The PDK used here is IHP SG13G2 with a modified .lib file: the timing, capacitance and power values were changed, while the .lef, .gds and wire RC files are unchanged. All results below are for the modified .lib, and differ from what the original PDK gives.

[src/rtl/mdu_sequencer.sv]
// mdu_sequencer
//   Multi-cycle sequencer for the RV32M multiply/divide unit. Accepts one
//   M-extension operation on a valid/ready request port. Multiplies use
//   shift-add iterations and divides use restoring iterations, both on
//   operand magnitudes. RISC-V sign rules and the divide special cases
//   (divide by zero, signed overflow) are applied before the result is
//   offered on a valid/ready response port.
//
//   Optional build macro: MDU_FAST_MUL_EN
//     defined   - multiply ops form the full product in PREP and skip CALC
//     undefined - multiply ops iterate in CALC like divides
//
// Ports
//   clk          rising-edge clock
//   rst          synchronous, active-low reset
//   req_valid    request strobe
//   req_ready    sequencer is idle and can take a request
//   funct3       M-op select (MUL..REMU)
//   op_a, op_b   rs1 / rs2 values, captured at accept only
//   kill         abort the in-flight operation (PREP/CALC/FIX only)
//   resp_valid   result available
//   resp_ready   consumer takes the result
//   resp_result  result value
//   busy         operation accepted and response not yet consumed
module mdu_sequencer #(
  parameter int XLEN  = 32,
  parameter int CNT_W = $clog2(XLEN)
) (
  input  logic            clk,
  input  logic            rst,
  input  logic            req_valid,
  output logic            req_ready,
  input  logic [2:0]      funct3,
  input  logic [XLEN-1:0] op_a,
  input  logic [XLEN-1:0] op_b,
  input  logic            kill,
  output logic            resp_valid,
  input  logic            resp_ready,
  output logic [XLEN-1:0] resp_result,
  output logic            busy
);

  typedef enum logic [2:0] {IDLE, PREP, CALC, FIX, DONE} state_t;

  localparam logic [XLEN-1:0] MIN_NEG = {1'b1, {(XLEN-1){1'b0}}};

  state_t state, state_next;

  logic [2:0]        op;
  logic [XLEN-1:0]   a, b;
  logic [XLEN-1:0]   divisor;
  logic [2*XLEN-1:0] acc;
  logic [2*XLEN-1:0] acc_step;
  logic [CNT_W-1:0]  cnt;
  logic              neg_res, neg_rem;
  logic [XLEN-1:0]   res;

  logic            is_div, a_signed, b_signed, sign_a, sign_b;
  logic [XLEN-1:0] mag_a, mag_b;
  logic            div_zero, div_ovf, last_iter;

  // MULH/MULHSU/DIV/REM treat rs1 as signed; MULH/DIV/REM treat rs2 as signed.
  // MUL is handled unsigned because only the low half is returned.
  assign is_div    = op[2];
  assign a_signed  = is_div ? ~op[0] : (op[1:0] == 2'b01 || op[1:0] == 2'b10);
  assign b_signed  = is_div ? ~op[0] : (op[1:0] == 2'b01);
  assign sign_a    = a_signed & a[XLEN-1];
  assign sign_b    = b_signed & b[XLEN-1];
  assign mag_a     = sign_a ? -a : a;
  assign mag_b     = sign_b ? -b : b;
  assign div_zero  = is_div && (b == '0);
  assign div_ovf   = is_div && !op[0] && (a == MIN_NEG) && (b == '1);
  assign last_iter = (cnt == CNT_W'(XLEN-1));

  // One iteration step. For multiply acc = {partial sum, remaining multiplier};
  // for divide acc = {partial remainder, dividend bits becoming quotient bits}.
  logic [XLEN:0] add_sum, sh_rem, diff;
  assign add_sum = {1'b0, acc[2*XLEN-1:XLEN]} + {1'b0, divisor};
  assign sh_rem  = acc[2*XLEN-1:XLEN-1];
  assign diff    = sh_rem - {1'b0, divisor};

  always_comb begin
    acc_step = acc;
    if (is_div) begin
      if (!diff[XLEN]) acc_step = {diff[XLEN-1:0], acc[XLEN-2:0], 1'b1};
      else             acc_step = {sh_rem[XLEN-1:0], acc[XLEN-2:0], 1'b0};
    end else if (acc[0]) begin
      acc_step = {add_sum, acc[XLEN-1:1]};
    end else begin
      acc_step = {1'b0, acc[2*XLEN-1:1]};
    end
  end

  // Sign correction and half/part selection applied in FIX.
  logic [2*XLEN-1:0] prod_fix;
  logic [XLEN-1:0]   quo_fix, rem_fix, fix_val;

  always_comb begin
    prod_fix = neg_res ? -acc : acc;
    quo_fix  = neg_res ? -acc[XLEN-1:0] : acc[XLEN-1:0];
    rem_fix  = neg_rem ? -acc[2*XLEN-1:XLEN] : acc[2*XLEN-1:XLEN];
    if (is_div)                fix_val = op[1] ? rem_fix : quo_fix;
    else if (op[1:0] == 2'b00) fix_val = prod_fix[XLEN-1:0];
    else                       fix_val = prod_fix[2*XLEN-1:XLEN];
  end

  // State register.
  always_ff @(posedge clk) begin
    if (!rst) state <= IDLE;
    else      state <= state_next;
  end

  // Next-state logic. kill only matters while the operation is computing.
  always_comb begin
    state_next = state;
    case (state)
      IDLE: if (req_valid) state_next = PREP;
      PREP: begin
        if (kill)                     state_next = IDLE;
        else if (div_zero || div_ovf) state_next = DONE;
`ifdef MDU_FAST_MUL_EN
        else if (!is_div)             state_next = FIX;
`endif
        else                          state_next = CALC;
      end
      CALC: begin
        if (kill)           state_next = IDLE;
        else if (last_iter) state_next = FIX;
      end
      FIX:  state_next = kill ? IDLE : DONE;
      DONE: if (resp_ready) state_next = IDLE;
      default: state_next = IDLE;
    endcase
  end

  // Outputs decoded from the state.
  always_comb begin
    req_ready  = (state == IDLE);
    resp_valid = (state == DONE);
    busy       = (state != IDLE);
  end

  assign resp_result = res;

  // Datapath registers. res is only written on the way into DONE, so it
  // stays stable while the response waits for resp_ready.
  always_ff @(posedge clk) begin
    if (!rst) begin
      op      <= '0;
      a       <= '0;
      b       <= '0;
      divisor <= '0;
      acc     <= '0;
      cnt     <= '0;
      neg_res <= 1'b0;
      neg_rem <= 1'b0;
      res     <= '0;
    end else begin
      case (state)
        IDLE: begin
          if (req_valid) begin
            op <= funct3;
            a  <= op_a;
            b  <= op_b;
          end
        end
        PREP: begin
          neg_res <= sign_a ^ sign_b;
          neg_rem <= sign_a;
          cnt     <= '0;
          if (is_div) begin
            acc     <= {{XLEN{1'b0}}, mag_a};
            divisor <= mag_b;
            if (div_zero)     res <= op[1] ? a : '1;
            else if (div_ovf) res <= op[1] ? '0 : a;
          end else begin
`ifdef MDU_FAST_MUL_EN
            acc <= (2*XLEN)'(mag_a) * (2*XLEN)'(mag_b);
`else
            acc     <= {{XLEN{1'b0}}, mag_b};
            divisor <= mag_a;
`endif
          end
        end
        CALC: begin
          acc <= acc_step;
          cnt <= cnt + CNT_W'(1);
        end
        FIX: res <= fix_val;
        default: ;
      endcase
    end
  end

endmodule

[config.mk]
export PLATFORM = ihp-sg13g2
export DESIGN_NAME = mdu_sequencer
export DESIGN_NICKNAME = d
export VERILOG_FILES = /design/src/rtl/mdu_sequencer.sv
export SDC_FILE = /design/constraint.sdc
export NUM_CORES = 1
export LEC_CHECK = 0
export BUFFER_PORTS_ARGS = -buffer_cell sg13g2_buf_2
export CAP_MARGIN = 25
export CORE_MARGIN = 20
export CORE_UTILIZATION = 55
export DETAILED_ROUTE_END_ITERATION = 8
export LIB_FILES = /design/modified/sg13g2_stdcell_typ_1p20V_25C.lib
export PLACE_DENSITY_LB_ADDON = 0.1
export SLEW_MARGIN = 10
export SYNTH_ARGS = -nofsm -noshare
export SYNTH_HDL_FRONTEND = slang
export SYNTH_SLANG_ARGS = --single-unit
[constraint.sdc]
create_clock -name clk -period 2.3 [get_ports clk]
set_input_delay 0.115 -clock clk [delete_from_list [all_inputs] [get_ports clk]]
set_output_delay 0.115 -clock clk [all_outputs]
set_load 0.02 [all_outputs]
[ihp-sg13g2_excerpts/config.mk]
# Excerpt of ihp-sg13g2/config.mk
# A value set with ?= is a default, which the design's own settings replace.
export DONT_USE_CELLS += \
sg13g2_lgcp_1 \
sg13g2_sighold \
sg13g2_slgcp_1 \
sg13g2_dfrbp_2
export MIN_ROUTING_LAYER    ?= Metal2
export MAX_ROUTING_LAYER    ?= Metal5
[ihp-sg13g2_excerpts/tech.lef]
# Excerpt of ihp-sg13g2/lef/sg13g2_tech.lef
LAYER Metal2
  TYPE ROUTING ;
  DIRECTION VERTICAL ;
  PITCH 0.48 ;
  WIDTH 0.20 ;
END Metal2
LAYER Metal3
  TYPE ROUTING ;
  DIRECTION HORIZONTAL ;
  PITCH 0.42 ;
  WIDTH 0.20 ;
END Metal3
LAYER Metal4
  TYPE ROUTING ;
  DIRECTION VERTICAL ;
  PITCH 0.48 ;
  WIDTH 0.20 ;
END Metal4
LAYER Metal5
  TYPE ROUTING ;
  DIRECTION HORIZONTAL ;
  PITCH 0.42 ;
  WIDTH 0.20 ;
END Metal5
# Excerpt of ihp-sg13g2/lef/sg13g2_stdcell.lef
SITE CoreSite
  CLASS CORE ;
  SIZE 0.48 BY 3.78 ;
END CoreSite
[ihp-sg13g2_excerpts/setRC.tcl]
# Excerpt of ihp-sg13g2/setRC.tcl
# Resistance in kohm and capacitance in pF, per um of wire. Final timing uses extracted values instead.
set_layer_rc -layer Metal2 -resistance 2.53519E-03 -capacitance 1.69121E-04
set_layer_rc -layer Metal3 -resistance 1.54329E-03 -capacitance 1.82832E-04
set_layer_rc -layer Metal4 -resistance 6.31424E-04 -capacitance 1.66454E-04
set_layer_rc -layer Metal5 -resistance 6.84051E-04 -capacitance 8.57431E-05
set_wire_rc -signal -resistance 2.07259E-03 -capacitance 1.73072E-04
set_wire_rc -clock -resistance 2.48603E-03 -capacitance 1.44812E-04
[ihp-sg13g2_excerpts/modified/cells.lib]
/* modified .lib (not the original values) */
/* Excerpt of the modified library that the flow read. It holds, for a selection of cell families,
   the type with the most total area after synthesis (run 1). It also covers part of the worst setup
   path after synthesis (run 1). Delay tables are given for some arcs of that path, cut to the rows
   and columns near its slews and loads. Of an arc's conditions, only those that set its delay on
   the path are kept. The other tables are samples, cut to their first index points. Everything else
   is left out. */
/* /design/modified/sg13g2_stdcell_typ_1p20V_25C.lib (modified) */
library (sg13g2_stdcell_typ_1p20V_25C) {
  delay_model : table_lookup;
  capacitive_load_unit (1,pf);
  leakage_power_unit : "1pW";
  time_unit : "1ns";
  voltage_unit : "1V";
  nom_voltage : 1.2;
  power_lut_template (POWER_7x7ds1) {
    variable_1 : input_transition_time;
    variable_2 : total_output_net_capacitance;
  }
  lu_table_template (TIMING_DELAY_7x7ds1) {
    variable_1 : input_net_transition;
    variable_2 : total_output_net_capacitance;
  }
  power_lut_template (passive_POWER_7x1ds1) {
    variable_1 : input_transition_time;
  }
  cell (sg13g2_a21oi_1) {
    area : 9.072;
    cell_leakage_power : 106.464;
    pin (Y) {
      direction : "output";
      function : "!((A1*A2)+B1)";
      timing () {
        related_pin : "A1";
        timing_sense : negative_unate;
        timing_type : combinational;
        cell_rise (TIMING_DELAY_7x7ds1) {
          index_1 ("0.0186, 0.0966");
          index_2 ("0.001, 0.0234");
          values ( \
            "0.0295534, 0.112583", \
            "0.0457681, 0.133032" \
          );
        }
      }
    }
    pin (A1) {
      direction : "input";
      capacitance : 0.0030742;
    }
    pin (A2) {
      direction : "input";
      capacitance : 0.00311048;
    }
    pin (B1) {
      direction : "input";
      capacitance : 0.00293586;
    }
  }
  cell (sg13g2_and2_1) {
    area : 9.072;
    cell_leakage_power : 129.353;
    pin (X) {
      direction : "output";
      function : "(A*B)";
      timing () {
        related_pin : "B";
        timing_sense : positive_unate;
        timing_type : combinational;
        cell_fall (TIMING_DELAY_7x7ds1) {
          index_1 ("0.0186, 0.0966");
          index_2 ("0.001, 0.0234");
          values ( \
            "0.0497703, 0.0955517", \
            "0.0788664, 0.125564" \
          );
        }
      }
    }
    pin (A) {
      direction : "input";
      capacitance : 0.00264426;
    }
    pin (B) {
      direction : "input";
      capacitance : 0.00263756;
    }
  }
  cell (sg13g2_buf_1) {
    area : 7.2576;
    cell_leakage_power : 65.087;
    pin (X) {
      direction : "output";
      function : "A";
    }
    pin (A) {
      direction : "input";
      capacitance : 0.00190125;
    }
  }
  cell (sg13g2_buf_2) {
    area : 9.072;
    pin (X) {
      direction : "output";
      function : "A";
      timing () {
        related_pin : "A";
        timing_sense : positive_unate;
        timing_type : combinational;
        cell_rise (TIMING_DELAY_7x7ds1) {
          index_1 ("0.0186, 0.0966, 0.174");
          index_2 ("0.001, 0.0468");
          values ( \
            "0.0482187, 0.108534", \
            "0.0804172, 0.141662", \
            "0.10125, 0.163769" \
          );
        }
      }
    }
    pin (A) {
      direction : "input";
      capacitance : 0.00220018;
    }
  }
  cell (sg13g2_dfrbpq_1) {
    area : 48.9888;
    cell_leakage_power : 347.151;
    pin (Q) {
      direction : "output";
      function : "IQ";
      timing () {
        related_pin : "CLK";
        timing_sense : non_unate;
        timing_type : rising_edge;
        cell_fall (TIMING_DELAY_7x7ds1) {
          index_1 ("0.0186, 0.0966");
          index_2 ("0.001, 0.0234");
          values ( \
            "0.0848568, 0.115015", \
            "0.105542, 0.135769" \
          );
        }
      }
    }
    pin (CLK) {
      direction : "input";
      capacitance : 0.00315744;
      internal_power () {
        rise_power (passive_POWER_7x1ds1) {
          index_1 ("0.0186, 0.0966");
          values ( \
            "0.0079537, 0.00767556" \
          );
        }
      }
    }
    pin (D) {
      direction : "input";
      capacitance : 0.00161837;
    }
    pin (RESET_B) {
      direction : "input";
      capacitance : 0.00579879;
    }
    ff (IQ,IQN) {
      clear : "RESET_B'";
      clocked_on : "CLK";
      next_state : "D";
    }
  }
  cell (sg13g2_inv_1) {
    area : 5.4432;
    cell_leakage_power : 66.7834;
    pin (Y) {
      direction : "output";
      function : "!(A)";
      timing () {
        related_pin : "A";
        timing_sense : negative_unate;
        timing_type : combinational;
        cell_rise (TIMING_DELAY_7x7ds1) {
          index_1 ("0.0186, 0.0966");
          index_2 ("0.001, 0.0234, 0.039");
          values ( \
            "0.0191252, 0.0789541, 0.119167", \
            "0.0370451, 0.118462, 0.160278" \
          );
        }
      }
    }
    pin (A) {
      direction : "input";
      capacitance : 0.00272408;
    }
  }
  cell (sg13g2_mux2_1) {
    area : 18.144;
    cell_leakage_power : 140.413;
    pin (X) {
      direction : "output";
      function : "(!S*A0)+(S*A1)";
      internal_power () {
        related_pin : "S";
        rise_power (POWER_7x7ds1) {
          index_1 ("0.0186, 0.0966");
          index_2 ("0.001, 0.0234, 0.039");
          values ( \
            "0.0116183, 0.0121054, 0.0121406", \
            "0.0115014, 0.0119638, 0.0120386" \
          );
        }
      }
    }
    pin (A0) {
      direction : "input";
      capacitance : 0.0025303;
    }
    pin (A1) {
      direction : "input";
      capacitance : 0.002625;
    }
    pin (S) {
      direction : "input";
      capacitance : 0.00459578;
    }
  }
  cell (sg13g2_mux2_2) {
    area : 19.9584;
    pin (X) {
      direction : "output";
      function : "(!S*A0)+(S*A1)";
      timing () {
        related_pin : "S";
        timing_sense : negative_unate;
        timing_type : combinational;
        when : "(A0 * !A1)";
        cell_fall (TIMING_DELAY_7x7ds1) {
          index_1 ("0.0186, 0.0966, 0.174");
          index_2 ("0.001, 0.0468");
          values ( \
            "0.15996, 0.238554", \
            "0.193317, 0.272163", \
            "0.214624, 0.293276" \
          );
        }
      }
    }
    pin (A0) {
      direction : "input";
      capacitance : 0.00252259;
    }
    pin (A1) {
      direction : "input";
      capacitance : 0.0026165;
    }
    pin (S) {
      direction : "input";
      capacitance : 0.00458838;
    }
  }
  cell (sg13g2_nand2_1) {
    area : 7.2576;
    cell_leakage_power : 74.746;
    pin (Y) {
      direction : "output";
      function : "!(A*B)";
    }
    pin (A) {
      direction : "input";
      capacitance : 0.00219331;
    }
    pin (B) {
      direction : "input";
      capacitance : 0.00226337;
    }
  }
  cell (sg13g2_nand3_1) {
    area : 9.072;
    pin (Y) {
      direction : "output";
      function : "!(A*B*C)";
      timing () {
        related_pin : "B";
        timing_sense : negative_unate;
        timing_type : combinational;
        cell_rise (TIMING_DELAY_7x7ds1) {
          index_1 ("0.0186, 0.0966");
          index_2 ("0.001, 0.0234");
          values ( \
            "0.0177223, 0.0558572", \
            "0.0342282, 0.0818538" \
          );
        }
      }
    }
    pin (A) {
      direction : "input";
      capacitance : 0.00218863;
    }
    pin (B) {
      direction : "input";
      capacitance : 0.00228721;
    }
    pin (C) {
      direction : "input";
      capacitance : 0.00226417;
    }
  }
  cell (sg13g2_nor2_1) {
    area : 7.2576;
    cell_leakage_power : 72.9727;
    pin (Y) {
      direction : "output";
      function : "!(A+B)";
      timing () {
        related_pin : "A";
        timing_sense : negative_unate;
        timing_type : combinational;
        cell_rise (TIMING_DELAY_7x7ds1) {
          index_1 ("0.0186, 0.0966, 0.174");
          index_2 ("0.001, 0.0234, 0.039");
          values ( \
            "0.0260077, 0.107209, 0.162872", \
            "0.0406786, 0.126505, 0.182355", \
            "0.0486502, 0.143342, 0.199904" \
          );
        }
      }
    }
    pin (A) {
      direction : "input";
      capacitance : 0.00285824;
    }
    pin (B) {
      direction : "input";
      capacitance : 0.00274392;
    }
  }
  cell (sg13g2_o21ai_1) {
    area : 9.072;
    cell_leakage_power : 97.5128;
    pin (Y) {
      direction : "output";
      function : "!((A1+A2)*B1)";
      timing () {
        related_pin : "A1";
        timing_sense : negative_unate;
        timing_type : combinational;
        cell_fall (TIMING_DELAY_7x7ds1) {
          index_1 ("0.0966, 0.174, 0.3294");
          index_2 ("0.001, 0.0234, 0.039");
          values ( \
            "0.0497843, 0.120057, 0.16438", \
            "0.0611225, 0.140283, 0.186356", \
            "0.0757996, 0.173093, 0.224367" \
          );
        }
      }
      internal_power () {
        related_pin : "B1";
        rise_power (POWER_7x7ds1) {
          index_1 ("0.0186, 0.0966");
          index_2 ("0.001, 0.0234, 0.039");
          values ( \
            "0.00127734, 0.0016647, 0.00165895", \
            "0.00116167, 0.00148667, 0.00151607" \
          );
        }
      }
    }
    pin (A1) {
      direction : "input";
      capacitance : 0.00377614;
    }
    pin (A2) {
      direction : "input";
      capacitance : 0.00374147;
    }
    pin (B1) {
      direction : "input";
      capacitance : 0.00359479;
    }
  }
  cell (sg13g2_or2_1) {
    area : 9.072;
    cell_leakage_power : 103.406;
    pin (X) {
      direction : "output";
      function : "(A+B)";
    }
    pin (A) {
      direction : "input";
      capacitance : 0.001975;
    }
    pin (B) {
      direction : "input";
      capacitance : 0.0018377;
    }
  }
  cell (sg13g2_or4_1) {
    area : 14.5152;
    pin (X) {
      direction : "output";
      function : "(A+B+C+D)";
      timing () {
        related_pin : "B";
        timing_sense : positive_unate;
        timing_type : combinational;
        cell_fall (TIMING_DELAY_7x7ds1) {
          index_1 ("0.0186, 0.0966");
          index_2 ("0.001, 0.0234");
          values ( \
            "0.126927, 0.187781", \
            "0.145496, 0.206459" \
          );
        }
      }
    }
    pin (A) {
      direction : "input";
      capacitance : 0.00207028;
    }
    pin (B) {
      direction : "input";
      capacitance : 0.00199772;
    }
    pin (C) {
      direction : "input";
      capacitance : 0.00197151;
    }
    pin (D) {
      direction : "input";
      capacitance : 0.00190583;
    }
  }
  cell (sg13g2_tiehi) {
    area : 7.2576;
    cell_leakage_power : 57.4854;
    pin (L_HI) {
      direction : "output";
      function : "1";
    }
  }
  cell (sg13g2_xnor2_1) {
    area : 14.5152;
    cell_leakage_power : 146.075;
    pin (Y) {
      direction : "output";
      function : "!(A^B)";
      timing () {
        related_pin : "A";
        timing_sense : non_unate;
        timing_type : combinational;
        cell_rise (TIMING_DELAY_7x7ds1) {
          index_1 ("0.0186, 0.0966, 0.174");
          index_2 ("0.001, 0.0234, 0.039");
          values ( \
            "0.0451488, 0.154724, 0.229368", \
            "0.0680084, 0.181424, 0.25637", \
            "0.0822092, 0.204485, 0.280078" \
          );
        }
      }
    }
    pin (A) {
      direction : "input";
      capacitance : 0.00455365;
    }
    pin (B) {
      direction : "input";
      capacitance : 0.00412153;
    }
  }
}
# results with the modified .lib
After elaboration in Yosys (flattened, before gate mapping)
Cells that the tools add are included.
{"block": "classes", "muxes": 31, "reduce_logical": 16, "bitwise": 4, "n_addsub": 8, "eq_ne": 14}
{"operator": "two-way mux 32 bit", "count": 14}
{"operator": "two-way mux 64 bit", "count": 4}
{"operator": "negator 32 bit", "count": 4}
{"operator": "one-hot mux 64 bit (2 select lines)", "count": 1}
{"operator": "== test 32 bit, second input constant", "count": 2}
{"operator": "negator 64 bit", "count": 1}
{"operator": "one-hot mux 32 bit (2 select lines)", "count": 1}
{"operator": "adder 32 x 32 -> 33 bit", "count": 1}
{"operator": "subtractor 33 x 32 -> 33 bit", "count": 1}
{"operator": "logical NOT 32 bit", "count": 1}
{"operator": "two-way mux 3 bit", "count": 7}
{"operator": "one-hot mux 3 bit (5 select lines)", "count": 1}
{"operator": "one-hot mux 5 bit (2 select lines)", "count": 1}
{"operator": "== test 3 x 2 -> 1 bit, second input constant", "count": 2}
{"operator": "!= test 3 bit, second input constant", "count": 2}
{"operator": "AND reduction 3 bit", "count": 2}
{"operator": "adder 5 x 1 -> 5 bit, second input constant", "count": 1}
{"operator": "== test 5 bit, second input constant", "count": 1}
{"operator": "logical AND 1 bit", "count": 4}
{"operator": "!= test 2 bit, second input constant", "count": 2}
{"operator": "nonzero test 2 bit", "count": 2}
{"operator": "== test 3 x 1 -> 1 bit, second input constant", "count": 1}
{"operator": "== test 3 bit, second input constant", "count": 1}
{"operator": "logical NOT 3 bit", "count": 1}
{"operator": "other kinds (12)", "count": 15}
{"block": "word_totals", "inputBits": 72, "regBits": 205}

Logic depth before layout (Yosys ltp)
Gate-level depths: netlist (run 1).
{"block": "depth", "depth_word": 8, "depth_mapped": 20}

Worst setup path before layout (run 1)
OpenSTA, ideal clock, no wires.
{"block": "synth_path", "path_type": "register to register", "start": "register acc[31]", "end": "register acc[48]", "path_stages_with_launch": 19, "required_time_ps": 2237, "path_buffers": 6, "t_arrival_ps": 1473, "slack_ps": 764, "cell_sequence": "dfrbpq_1 -> buf_8 -> nand2b_2 -> a221oi_1 -> o21ai_1 -> and2_1 -> buf_4 -> a221oi_1 -> buf_2 -> o21ai_1 -> buf_4 -> a21oi_1 -> mux2_2 -> and2_1 -> buf_4 -> buf_8 -> or4_1 -> a21o_1 -> nand3_1"}
{"block": "synth_via", "elab_chain_len": 4}
{"item": "start, declared", "line_no": "52", "text": "logic [2*XLEN-1:0] acc;"}
{"item": "start signal, assigned", "line_no": "172", "text": "acc <= {{XLEN{1'b0}}, mag_a};"}
{"item": "start signal, assigned", "line_no": "180", "text": "acc <= {{XLEN{1'b0}}, mag_b};"}
{"item": "start signal, assigned", "line_no": "186", "text": "acc <= acc_step;"}
{"item": "subtractor 33 x 32 -> 33 bit", "line_no": "80", "text": "assign diff = sh_rem - {1'b0, divisor};"}
{"item": "two-way mux 64 bit", "line_no": "85", "text": "if (!diff[XLEN]) acc_step = {diff[XLEN-1:0], acc[XLEN-2:0], 1'b1};"}
{"item": "two-way mux 64 bit", "line_no": "84", "text": "if (is_div) begin"}
{"item": "one-hot mux 64 bit (2 select lines)", "line_no": "159", "text": "case (state)"}
Every way passes these cells.
A chain may end at the register's enable or synchronous reset.

Worst setup path in the final report (run 1)
{"block": "layout_path", "start": "register b[0]", "end": "register res[26] (netlist: resp_result[26])"}
{"block": "layout_via", "elab_chain_len": 5, "word_cells_on_any_way": 9, "cone_classes": "eq/ne: 2; mux: 3; reduce/logical: 4"}
{"item": "start, declared", "line_no": "50", "text": "logic [XLEN-1:0] a, b;"}
{"item": "start signal, assigned", "line_no": "164", "text": "b <= op_b;"}
{"item": "logical NOT 32 bit", "line_no": "71", "text": "assign div_zero = is_div && (b == '0);"}
{"item": "logical AND 1 bit", "line_no": "71"}
{"item": "two-way mux 32 bit", "line_no": "174", "text": "if (div_zero) res <= op[1] ? a : '1;"}
{"item": "two-way mux 32 bit", "line_no": "171", "text": "if (is_div) begin"}
{"item": "one-hot mux 32 bit (2 select lines)", "line_no": "159"}
{"item": "end signal, assigned", "line_no": "174"}
{"item": "end signal, assigned", "line_no": "175", "text": "else if (div_ovf) res <= op[1] ? '0 : a;"}
{"item": "end signal, assigned", "line_no": "189", "text": "FIX: res <= fix_val;"}
{"item": "end, declared", "line_no": "56", "text": "logic [XLEN-1:0] res;"}
Parallel ways exist; a longest one is shown, timed or not. The select of a mux whose other input is x is not followed.

Cells and area after synthesis (run 1), for the excerpt's cell types
{"lib_cell": "dfrbpq_1", "count": 205, "total_area_um2": 10042.7}
{"lib_cell": "o21ai_1", "count": 277, "total_area_um2": 2512.9}
{"lib_cell": "mux2_1", "count": 137, "total_area_um2": 2485.7}
{"lib_cell": "buf_1", "count": 340, "total_area_um2": 2467.6}
{"lib_cell": "xnor2_1", "count": 158, "total_area_um2": 2293.4}
{"lib_cell": "nand2_1", "count": 277, "total_area_um2": 2010.4}
{"lib_cell": "a21oi_1", "count": 188, "total_area_um2": 1705.5}
{"lib_cell": "nor2_1", "count": 219, "total_area_um2": 1589.4}
{"lib_cell": "nand3_1", "count": 103, "total_area_um2": 934.4}
{"lib_cell": "and2_1", "count": 101, "total_area_um2": 916.3}
{"lib_cell": "or2_1", "count": 55, "total_area_um2": 499.0}
{"lib_cell": "inv_1", "count": 91, "total_area_um2": 495.3}
{"lib_cell": "buf_2", "count": 31, "total_area_um2": 281.2}
{"lib_cell": "or4_1", "count": 15, "total_area_um2": 217.7}
{"lib_cell": "mux2_2", "count": 1, "total_area_um2": 20.0}
{"lib_cell": "tiehi", "count": 1, "total_area_um2": 7.3}
{"lib_cell": "types not in the excerpt (18)", "count": 542, "total_area_um2": 6583.6}
{"lib_cell": "all cells", "count": 2741, "total_area_um2": 35062.4}

Worst setup path after synthesis (run 1), arc by arc
OpenSTA, ideal clock, no wires.
{"block": "synth_path_start", "path_type": "register to register", "launch_clk_at_ns": 0.0000}
{"lib_cell": "dfrbpq_1", "pins": "CLK->Q", "edge_in_out": "rise->fall", "input_slew_ns": 0.0000, "fanout": 1, "output_load_pF": 0.0071, "arc_delay_ns": 0.0881, "t_out_ns": 0.0881}
{"lib_cell": "buf_8", "pins": "A->X", "edge_in_out": "fall->fall", "input_slew_ns": 0.0176, "fanout": 6, "output_load_pF": 0.0178, "arc_delay_ns": 0.0589, "t_out_ns": 0.1470}
{"lib_cell": "nand2b_2", "pins": "A_N->Y", "edge_in_out": "fall->fall", "input_slew_ns": 0.0192, "fanout": 3, "output_load_pF": 0.0102, "arc_delay_ns": 0.0632, "t_out_ns": 0.2102}
{"lib_cell": "a221oi_1", "pins": "B1->Y", "edge_in_out": "fall->rise", "input_slew_ns": 0.0276, "fanout": 3, "output_load_pF": 0.0106, "arc_delay_ns": 0.1166, "t_out_ns": 0.3268}
{"lib_cell": "o21ai_1", "pins": "A1->Y", "edge_in_out": "rise->fall", "input_slew_ns": 0.1264, "fanout": 3, "output_load_pF": 0.0080, "arc_delay_ns": 0.0771, "t_out_ns": 0.4039}
{"lib_cell": "and2_1", "pins": "B->X", "edge_in_out": "fall->fall", "input_slew_ns": 0.0518, "fanout": 1, "output_load_pF": 0.0030, "arc_delay_ns": 0.0662, "t_out_ns": 0.4701}
{"lib_cell": "buf_4", "pins": "A->X", "edge_in_out": "fall->fall", "input_slew_ns": 0.0178, "fanout": 4, "output_load_pF": 0.0135, "arc_delay_ns": 0.0608, "t_out_ns": 0.5309}
{"lib_cell": "a221oi_1", "pins": "A2->Y", "edge_in_out": "fall->rise", "input_slew_ns": 0.0219, "fanout": 1, "output_load_pF": 0.0022, "arc_delay_ns": 0.0825, "t_out_ns": 0.6134}
{"lib_cell": "buf_2", "pins": "A->X", "edge_in_out": "rise->rise", "input_slew_ns": 0.0617, "fanout": 4, "output_load_pF": 0.0146, "arc_delay_ns": 0.0841, "t_out_ns": 0.6975}
{"lib_cell": "o21ai_1", "pins": "A2->Y", "edge_in_out": "rise->fall", "input_slew_ns": 0.0370, "fanout": 1, "output_load_pF": 0.0030, "arc_delay_ns": 0.0363, "t_out_ns": 0.7338}
{"lib_cell": "buf_4", "pins": "A->X", "edge_in_out": "fall->fall", "input_slew_ns": 0.0264, "fanout": 8, "output_load_pF": 0.0238, "arc_delay_ns": 0.0705, "t_out_ns": 0.8043}
{"lib_cell": "a21oi_1", "pins": "A1->Y", "edge_in_out": "fall->rise", "input_slew_ns": 0.0285, "fanout": 2, "output_load_pF": 0.0088, "arc_delay_ns": 0.0606, "t_out_ns": 0.8649}
{"lib_cell": "mux2_2", "pins": "S->X", "edge_in_out": "rise->fall", "input_slew_ns": 0.0628, "fanout": 2, "output_load_pF": 0.0097, "arc_delay_ns": 0.1938, "t_out_ns": 1.0587}
{"lib_cell": "and2_1", "pins": "B->X", "edge_in_out": "fall->fall", "input_slew_ns": 0.0466, "fanout": 1, "output_load_pF": 0.0030, "arc_delay_ns": 0.0643, "t_out_ns": 1.1230}
{"lib_cell": "buf_4", "pins": "A->X", "edge_in_out": "fall->fall", "input_slew_ns": 0.0177, "fanout": 3, "output_load_pF": 0.0110, "arc_delay_ns": 0.0593, "t_out_ns": 1.1823}
{"lib_cell": "buf_8", "pins": "A->X", "edge_in_out": "fall->fall", "input_slew_ns": 0.0204, "fanout": 10, "output_load_pF": 0.0298, "arc_delay_ns": 0.0637, "t_out_ns": 1.2460}
{"lib_cell": "or4_1", "pins": "B->X", "edge_in_out": "fall->fall", "input_slew_ns": 0.0230, "fanout": 2, "output_load_pF": 0.0050, "arc_delay_ns": 0.1390, "t_out_ns": 1.3849}
{"lib_cell": "a21o_1", "pins": "A2->X", "edge_in_out": "fall->fall", "input_slew_ns": 0.0340, "fanout": 1, "output_load_pF": 0.0022, "arc_delay_ns": 0.0694, "t_out_ns": 1.4543}
{"lib_cell": "nand3_1", "pins": "B->Y", "edge_in_out": "fall->rise", "input_slew_ns": 0.0160, "fanout": 1, "output_load_pF": 0.0016, "arc_delay_ns": 0.0182, "t_out_ns": 1.4725}
{"block": "synth_capture", "t_arrival_ns": 1.4725, "required_time_ns": 2.2368, "slack_ns": 0.7642}

# results with the modified .lib
==> results of run 1 <==
==> worst paths after layout <==
check                          to  slack [ns]  depth (start not counted)
setup / recovery  resp_result[26]        0.36                         11
hold / removal           state[2]        0.03                          4
setup reg to reg  resp_result[26]        0.36                         11
hold reg to reg           acc[37]        0.16                          2
==> power groups by stage <==
stage	sequential [mW]	clock, mW	combinational (mW)
2_1_floorplan	3.66	0	1.85
3_3_place_gp	3.78	0	1.95
3_5_place_dp	3.79	0	1.98
4_1_cts	3.76	3.68	2.00
5_1_grt	3.78	3.80	2.21
6_report	3.76	3.66	2.04
==> cells by family after synthesis <==
group	after synthesis	share of synthesized area
multiplexers	138	0.07146
AND/OR/NAND/NOR	1034	0.2553
buffers and inverters	498	0.1100
other	1	0.0002070
XOR/XNOR	246	0.1018
flip-flops	205	0.2864
AO/OA/AOI/OAI	619	0.1747
==> per-stage QoR <==
step | worst slack [ns] | area, µm²
after detailed placement | 0.3918 | 35930
after floorplan | 0.7642 | 36550
final | 0.3633 | 37350
after global placement | 0.4450 | 35930
after global routing | 0.2159 | 37350
after CTS | 0.3654 | 37350
==> cells in the mapped netlist <==
| master | number |
|---|---|
| sg13g2_nor4_1 | 25 |
| sg13g2_nor2b_1 | 31 |
| sg13g2_nand2b_2 | 1 |
| sg13g2_buf_2 | 31 |
| sg13g2_a21o_1 | 35 |
| sg13g2_a22oi_1 | 72 |
| sg13g2_and3_1 | 17 |
| sg13g2_and4_1 | 12 |
| sg13g2_nand4_1 | 39 |
| sg13g2_buf_4 | 26 |
| sg13g2_and2_1 | 101 |
| sg13g2_nand3b_1 | 12 |
| sg13g2_inv_1 | 91 |
| sg13g2_a21oi_1 | 188 |
| sg13g2_xor2_1 | 88 |
| sg13g2_or2_1 | 55 |
| sg13g2_tiehi | 1 |
| sg13g2_nand3_1 | 103 |
| sg13g2_buf_1 | 340 |
| sg13g2_buf_8 | 10 |
| sg13g2_nor3_1 | 60 |
| sg13g2_nand2b_1 | 51 |
| sg13g2_dfrbpq_1 | 205 |
| sg13g2_nor4_2 | 4 |
| sg13g2_o21ai_1 | 277 |
| sg13g2_mux2_2 | 1 |
| sg13g2_nor2_1 | 219 |
| sg13g2_mux2_1 | 137 |
| sg13g2_nor3_2 | 1 |
| sg13g2_nand2_1 | 277 |
| sg13g2_or3_1 | 11 |
| sg13g2_a221oi_1 | 47 |
| sg13g2_xnor2_1 | 158 |
| sg13g2_or4_1 | 15 |
==> critical path, cell delays in order, from the launching register on <==
cell and delay (ns):
sg13g2_dfrbpq_1 0.12, sg13g2_or4_1 0.19, sg13g2_nor4_2 0.12, sg13g2_and4_1 0.20, sg13g2_and3_1 0.15, sg13g2_nand2_1 0.10, sg13g2_nor3_2 0.11, sg13g2_a22oi_1 0.14
sg13g2_nor2_1 0.18, sg13g2_buf_1 0.21, sg13g2_mux2_1 0.21, sg13g2_a221oi_1 0.11
==> registers in the layout, summed over array words and instances, names as in the netlist <==
name	count
a	32
acc	64
b	32
cnt	5
divisor	32
neg_rem	1
neg_res	1
op	3
resp_result	32
state	3
==> per-layer routing <==
layer,vias up,wire [µm],global-route usage
Metal4,15,4675,0.003025
Metal3,719,40260,0.2184
Metal1,9493,-,-
Metal2,8861,39990,0.2975
Metal5,-,104,0
==> cell type report <==
class,count,area [µm²],share of cell area
Multi-Input combinational cell,2037,21160,0.5665
Inverter,91,495.3,0.01326
Timing Repair Buffer,353,2765,0.07404
Tie cell,205,1488,0.03984
Sequential cell,205,10040,0.2689
Clock buffer,33,1388,0.03716
Clock inverter,1,10.89,0.0002915
==> results.toml, run 1 <==
[clocking]
htree_num_levels = 2
clkSlewWorstSetupHoldPaths_ns = 0.02
clk_latency_ns = 0.25
clock_tree_from_tritoncts = "built"
cts_root_buffer = "sg13g2_buf_8"
post_cts.repair.setup_buffers = 0
clock_path_buffers = 3
number_of_hold_buffers_added_after_cts = 1
clock_sinks = 205
cts_repair_resizes = 0
tritoncts.num_buffers = 31

[place]
place.gp.congestion = 0.5441
io_buffers = 106
hpwl_um = 70130
placed_cells = 2890

[sta]
grt_setup_unrepaired = "no"
fmax_ghz = 0.5164
worst_slew_pin_tran_ns = 0.3348
fin_crit_sh = 0.8420
hold_ws_ns = 0.02931
setup_violations = 0
final-max-slew-violation-count = 0
hold_viol_final = 0
timing.clock.skew_ns = 0.008272
layout_min_cycle_time_ns = 1.937
fin_setup_tns_ns = 0
number_of_max_fanout_violations_in_the_final_report = 0
slew_headroom = 0.8665

[setup_path]
crit_path_start_kind = "register"
worstPathMaxFanout = 7
cp.arrival_ns = 2.11
timing.critical_path.from = "b[0]"
crit_required_ns = 2.47
rr_startpoint = "b[0]"
timing.critical_path.to_type = "register"
critical_path_class = "register to register"

[pwr]
ir_drop_mv = 7.726
p_comb_frac = 0.215
internal_power_mw = 7.041
p_sw_mw = 2.421
power_leakage_nw = 1625
seq_power_share = 0.398
report.power.total_mw = 9.464
sw_frac_of_total = 0.2559
share_of_total_power_in_the_clock_network = 0.387
power_per_cell_area_nw_per_um2 = 253.4

[synth]
syn_avg_cell_area_um2 = 12.79
netlist_top_cells_area = "sg13g2_dfrbpq_1, sg13g2_o21ai_1, sg13g2_mux2_1"
yosys_synthesis_warning_count = 1
cell_type_with_the_highest_aggregate_area_in_the_netlist = "sg13g2_dfrbpq_1"
synth.distinct_cells = 34
portion_of_synthesized_cell_area_occupied_by_the_leading_cell_type = 0.2864
synth-seq-cells = 205
synth.cell_area_um2 = 35070
synthCells = 2741
synth.yosys.seq_area_share = 0.2864

[global_route]
grt_start_max_net_pins = 9
grt_antenna_before_repair = 0
global_route_usage_sum = 0.1278
grt_overflow_total = 0
grt_first_pass_wirelength_um = 128300
first_global_vias = 18550

[floorplan]
die_height_um = 292.5
initial_utilization = 0.5577
horizontal_die_dimension_um = 292.5
tapcell.inserted = 0
coreArea_um2 = 62870
design.portCount = 107
dieArea_um2 = 85550
rows = 66

[hold_path]
min_path_type = "input port to register"
holdCritStartpoint = "resp_ready"

[final_layout]
num_antenna_cells = 0
final_core_utilization = 0.5941
fillCellCount = 3536
final_layout_size_suffix_gt1_frac = 0.05060
post_layout_nonfiller_instances = 2925
most-common-layout-cells = "sg13g2_nand2_1, sg13g2_o21ai_1, sg13g2_buf_1"
area_growth_pct = 6.509
design.final.nets = 2996

[status]
outcome = "finished, final reports clean"

[detailed_routing]
wire_per_inst_um = 29.07
detail-route-antenna-nets = 0
route.final.wire_length_um = 85030
drt_initial_violations = 1372
drt_pre_antenna_iters = 5
route.detailed.drc = 0
via_count = 19090
vias_per_instance = 6.526

[run]
drv_cap = 0
Note: power is estimated with default switching activity, not from simulation.
==> inputs of run 2 (changes only) <==
Clock period 2.3 ns to 2 ns, I/O delays scaled along.
# results with the modified .lib
==> run 2 against run 1 <==
Sequential power increased by 15%. Worst setup slack got worse by 0.22 ns. Core utilization up 0.11 points. First-iteration DRC count up 0.66%. Sequential cell count did not move. Sequential share of layout area about the same. Cell count is 0.21% higher. Fmax rose by 4.0%. Design area increased by 0.18%. Via count is 0.91% higher. Clock skew is essentially flat. Global-route usage is 0.31 points higher. Critical endpoint is now resp_result[3]. Largest cell class unchanged.
==> results.toml, run 2 (synthesis results as in run 1) <==
[final_layout]
post_layout_nonfiller_instances = 2931
area_growth_pct = 6.701
most-common-layout-cells = "sg13g2_nand2_1, sg13g2_o21ai_1, sg13g2_buf_1"
fillCellCount = 3539
design.final.nets = 3002
final_core_utilization = 0.5951
max_ffs_per_register = 64
final_layout_size_suffix_gt1_frac = 0.05152
max_flop_register = "acc"
num_antenna_cells = 0

[setup_path]
timing.critical_path.to_type = "register"
crit_path_start_kind = "register"
cp.arrival_ns = 2.04
crit_required_ns = 2.18
timing.critical_path.cells = "or4_1 > nor4_2 > nand4_1 > nor4_2 > nand3_1 > nor2_1 > a22oi_1 > nor2_1 > buf_1 > mux2_1 > o21ai_1"
critical_path_class = "register to register"
worstPathMaxFanout = 7
longest_individual_stage_delay_on_the_worst_path_ns = 0.25
timing.critical_path.slowest_stage_cell = "sg13g2_nor2_1"
critPathBufInv = 1
worst_path_dominant_cell_family = "simple AND/OR/NAND/NOR gates"

[pwr]
power_leakage_nw = 1622
ir_drop_mv = 6.152
power_per_cell_area_nw_per_um2 = 292.2
report.power.total_mw = 10.93

[clocking]
number_of_hold_buffers_added_after_cts = 3
clk_latency_ns = 0.26
clock_tree_from_tritoncts = "built"
tritoncts.num_buffers = 31
cts_repair_resizes = 0
post_cts.repair.setup_buffers = 0
htree_num_levels = 2
clock_sinks = 205
clkSlewWorstSetupHoldPaths_ns = 0.02
cts_root_buffer = "sg13g2_buf_8"
clock_path_buffers = 3

[floorplan]
horizontal_die_dimension_um = 292.5
rows = 66
dieArea_um2 = 85550
tapcell.inserted = 0
design.portCount = 107
coreArea_um2 = 62870
die_height_um = 292.5
initial_utilization = 0.5577

[sta]
fin_setup_tns_ns = 0
final-max-slew-violation-count = 0
layout_min_cycle_time_ns = 1.861
timing.clock.skew_ns = 0.008205
hold_ws_ns = 0.05199
fmax_ghz = 0.5373
fin_crit_sh = 0.9307
worst_slew_pin_tran_ns = 0.3873
number_of_max_fanout_violations_in_the_final_report = 0
hold_viol_final = 0
grt_setup_unrepaired = "no"
setup_violations = 0
slew_headroom = 0.8455

[detailed_routing]
detailroute.wirelength.metal3_um = 41040
via_count = 19260
detail-route-antenna-nets = 0
total_length_of_routed_metal4_wires_um = 4794
route.detailed.drc = 0
drt_pre_antenna_iters = 5
route.final.wire_length_um = 87190
vias_per_instance = 6.572
drt_initial_violations = 1381
wire_per_inst_um = 29.75
wl_metal2_um = 41210

[run]
drv_cap = 0

[global_route]
grt_overflow_total = 0
grt_start_max_net_pins = 9
global_route_usage_sum = 0.1308
grt_first_pass_wirelength_um = 130800
grt_antenna_before_repair = 0
first_global_vias = 18630

[place]
io_buffers = 106
place.gp.congestion = 0.5363
hpwl_um = 71180
placed_cells = 2894

[hold_path]
min_path_type = "input port to register"

[status]
outcome = "finished, final reports clean"
[run 2: path summary, 6_finish.rpt]
check	start	endpoint	slack, ns	cells after the start
worst max register to register	a[0]	resp_result[3]	0.14	11
worst max-delay path	a[0]	resp_result[3]	0.14	11
worst min-delay path	req_valid	state[1]	0.05	4
worst min register to register	divisor[25]	divisor[25]	0.16	2
[run 2: worst reg2reg max path, delay by kind of cell, from the launching register on]
| family | cells | stage delay [ns] |
|---|---|---|
| compound gates | 2 | 0.18 |
| buf+inv | 1 | 0.18 |
| mux | 1 | 0.19 |
| flops | 1 | 0.12 |
| simple gates | 7 | 1.12 |
[run 2: layout make-up]
class                   instances  area (µm²)  share of cell area
multi-input cells            2037       21160              0.5655
clock inverters                 1       10.89           0.0002910
repair buffers                359        2832             0.07570
clock buffers                  33        1388             0.03710
tie cells                     205        1488             0.03977
inverters                      91       495.3             0.01324
flip-flops and latches        205       10040              0.2684
[run 2: layer usage]
metal	track usage	share of wire	vias up
Metal1	-	-	9492
Metal3	0.2229	0.47	807
Metal4	0.002672	0.055	14
Metal5	0	0.0017	-
Metal2	0.3059	0.47	8949
[run 2: where the power goes]
part	total [mW]	internal [mW]	switching, mW
Clock	4.23	2.93	1.30
Sequential	4.33	4.16	0.168
Combinational	2.38	1.03	1.35
Total	10.9	8.11	2.82
[run 2: stage by stage]
step	worst slack (ns)	area, µm²
2_1_floorplan	0.4642	36550
5_1_grt	0.05976	37410
3_3_place_gp	0.2133	35970
3_5_place_dp	0.2118	35970
4_1_cts	0.1888	37410
6_report	0.1387	37410
==> inputs of run 3 (changes only) <==
Settings changed: CELL_PAD_IN_SITES_DETAIL_PLACEMENT set to 0, CELL_PAD_IN_SITES_GLOBAL_PLACEMENT set to 1, CORE_UTILIZATION 55 to 49.
Clock period 2 ns to 1.9 ns, I/O delays scaled along.
# results with the modified .lib
==> run 3 against run 2 <==
Non-clock buffer count is 21 higher. Core utilization decreased by 6.3 points. Sequential share of layout area down 0.12 points. First-iteration DRC count shrank 10%. Combinational power grew 6%. Critical path depth did not move. Sequential cell count did not move. Die area rose by 11%. Wire length up 3.1%. Critical path type unchanged. Largest power group unchanged. Highest routed layer unchanged.
==> results.toml, run 3 (synthesis results as in run 1) <==
[run]
drv_cap = 0

[place]
placed_cells = 2913
place_area_um2 = 36110
io_buffers = 106
hpwl_um = 74580
place.gp.congestion = 0.5320

[detailed_routing]
via_count = 18910
route.final.wire_length_um = 89860
wl_metal2_um = 42860
drt_pre_antenna_iters = 5
wire_per_inst_um = 30.44
total_length_of_routed_metal4_wires_um = 4486
route.detailed.drc = 0
drt_initial_violations = 1239
detail-route-antenna-nets = 0
vias_per_instance = 6.404
detailroute.wirelength.metal3_um = 42340

[floorplan]
tapcell.inserted = 0
coreArea_um2 = 70620
die_height_um = 307.5
rows = 70
dieArea_um2 = 94560
horizontal_die_dimension_um = 307.5
design.portCount = 107
initial_utilization = 0.4966

[clocking]
clock_path_buffers = 3
tritoncts.num_buffers = 31
clock_sinks = 205
cts_root_buffer = "sg13g2_buf_8"
clkSlewWorstSetupHoldPaths_ns = 0.02
clock_tree_from_tritoncts = "built"
clk_latency_ns = 0.26
htree_num_levels = 2

[global_route]
first_global_vias = 18590
global_route_usage_sum = 0.1220
grt_antenna_before_repair = 0
grt_overflow_total = 0
grt_first_pass_wirelength_um = 133900
grt_start_max_net_pins = 9

[sta]
timing.clock.skew_ns = 0.01382
final-max-slew-violation-count = 0
hold_viol_final = 0
fmax_ghz = 0.5732
number_of_max_fanout_violations_in_the_final_report = 0
hold_ws_ns = 0.03705
worst_slew_pin_tran_ns = 0.3297
layout_min_cycle_time_ns = 1.744
setup_violations = 0
slew_headroom = 0.8685
fin_setup_tns_ns = 0
fin_crit_sh = 0.9181
grt_setup_unrepaired = "no"

[final_layout]
max_ffs_per_register = 64
design.final.nets = 3023
max_flop_register = "acc"
num_antenna_cells = 0
final_layout_size_suffix_gt1_frac = 0.05386
multiInputGateArea_um2 = 21170
area_growth_pct = 7.166
most-common-layout-cells = "sg13g2_nand2_1, sg13g2_o21ai_1, sg13g2_buf_1"
seqCellArea_um2 = 10040
final_non_filler_cell_area_um2 = 37580
post_layout_nonfiller_instances = 2952
fillCellCount = 4244

[setup_path]
cp.arrival_ns = 1.92
critical_path_class = "register to register"
crit_required_ns = 2.08
crit_path_start_kind = "register"
timing.critical_path.to_type = "register"
worstPathMaxFanout = 7

[pwr]
power_leakage_nw = 2072
report.power.total_mw = 11.55
ir_drop_mv = 9.806
power_per_cell_area_nw_per_um2 = 307.3

[hold_path]
min_path_type = "input port to register"

[status]
outcome = "finished, final reports clean"
==> run 3: cell count changes in the layout (fill, tap and decap cells not counted) <==
cell,change
sg13g2_buf_2,+6
sg13g2_buf_1,+16
sg13g2_a21oi_2,+1
sg13g2_dlygate4sd3_1,-1
sg13g2_a21oi_1,-1
sg13g2_nor2_1,-1
sg13g2_nor2_2,+1
==> run 3: layout make-up <==
cell class	count	area share
multi-input combinational	2037	0.5633
timing repair buffer	380	0.07947
clock buffer	33	0.03694
sequential	205	0.2672
clock inverter	1	0.0002897
tie	205	0.03959
inverter	91	0.01318
==> run 3: final timing paths <==
kind	startpoint	endpoint	slack, ns	depth (start not counted)
hold / removal	req_valid	state[1]	0.04	4
hold reg to reg	resp_result[10]	resp_result[10]	0.17	2
setup reg to reg	b[0]	resp_result[3]	0.16	11
setup / recovery	b[0]	resp_result[3]	0.16	11
==> run 3: what timing repair did <==
action	in CTS	in global routing
setup endpoints to repair	0	17
gates resized for setup	0	2
hold buffers	2	0
endpoints found under the hold margin	3	0
setup buffers	0	3
==> run 3: metrics by stage <==
stage	util	worst slack (ns)
global placement	0.5114	0.1087
detailed placement	0.5114	0.06841
CTS	0.5317	0.05824
global route	0.5321	0.005103
finish	0.5321	0.1555
floorplan	-	0.3642
==> run 3: per-layer routing <==
| layer | track usage | share of wire |
|---|---|---|
| Metal2 | 0.2868 | 0.48 |
| Metal3 | 0.2074 | 0.47 |
| Metal4 | 0.001451 | 0.050 |
| Metal5 | 0 | 0.0020 |
==> run 3: report_power, final <==
group          internal [mW]  switching (mW)
registers               4.38           0.180
clock network           3.08            1.38
logic                   1.10            1.43
total                   8.55            2.99
==> run 3: worst max-delay path, cell delays in order (launching register included) <==
cell and delay [ns]:
sg13g2_dfrbpq_1 0.13, sg13g2_or4_1 0.18, sg13g2_nor4_2 0.11, sg13g2_and4_1 0.21
sg13g2_and3_1 0.15, sg13g2_nand2_1 0.09, sg13g2_nor3_2 0.11, sg13g2_a22oi_1 0.14
sg13g2_nor2_2 0.13, sg13g2_buf_1 0.16, sg13g2_mux2_1 0.19, sg13g2_o21ai_1 0.07
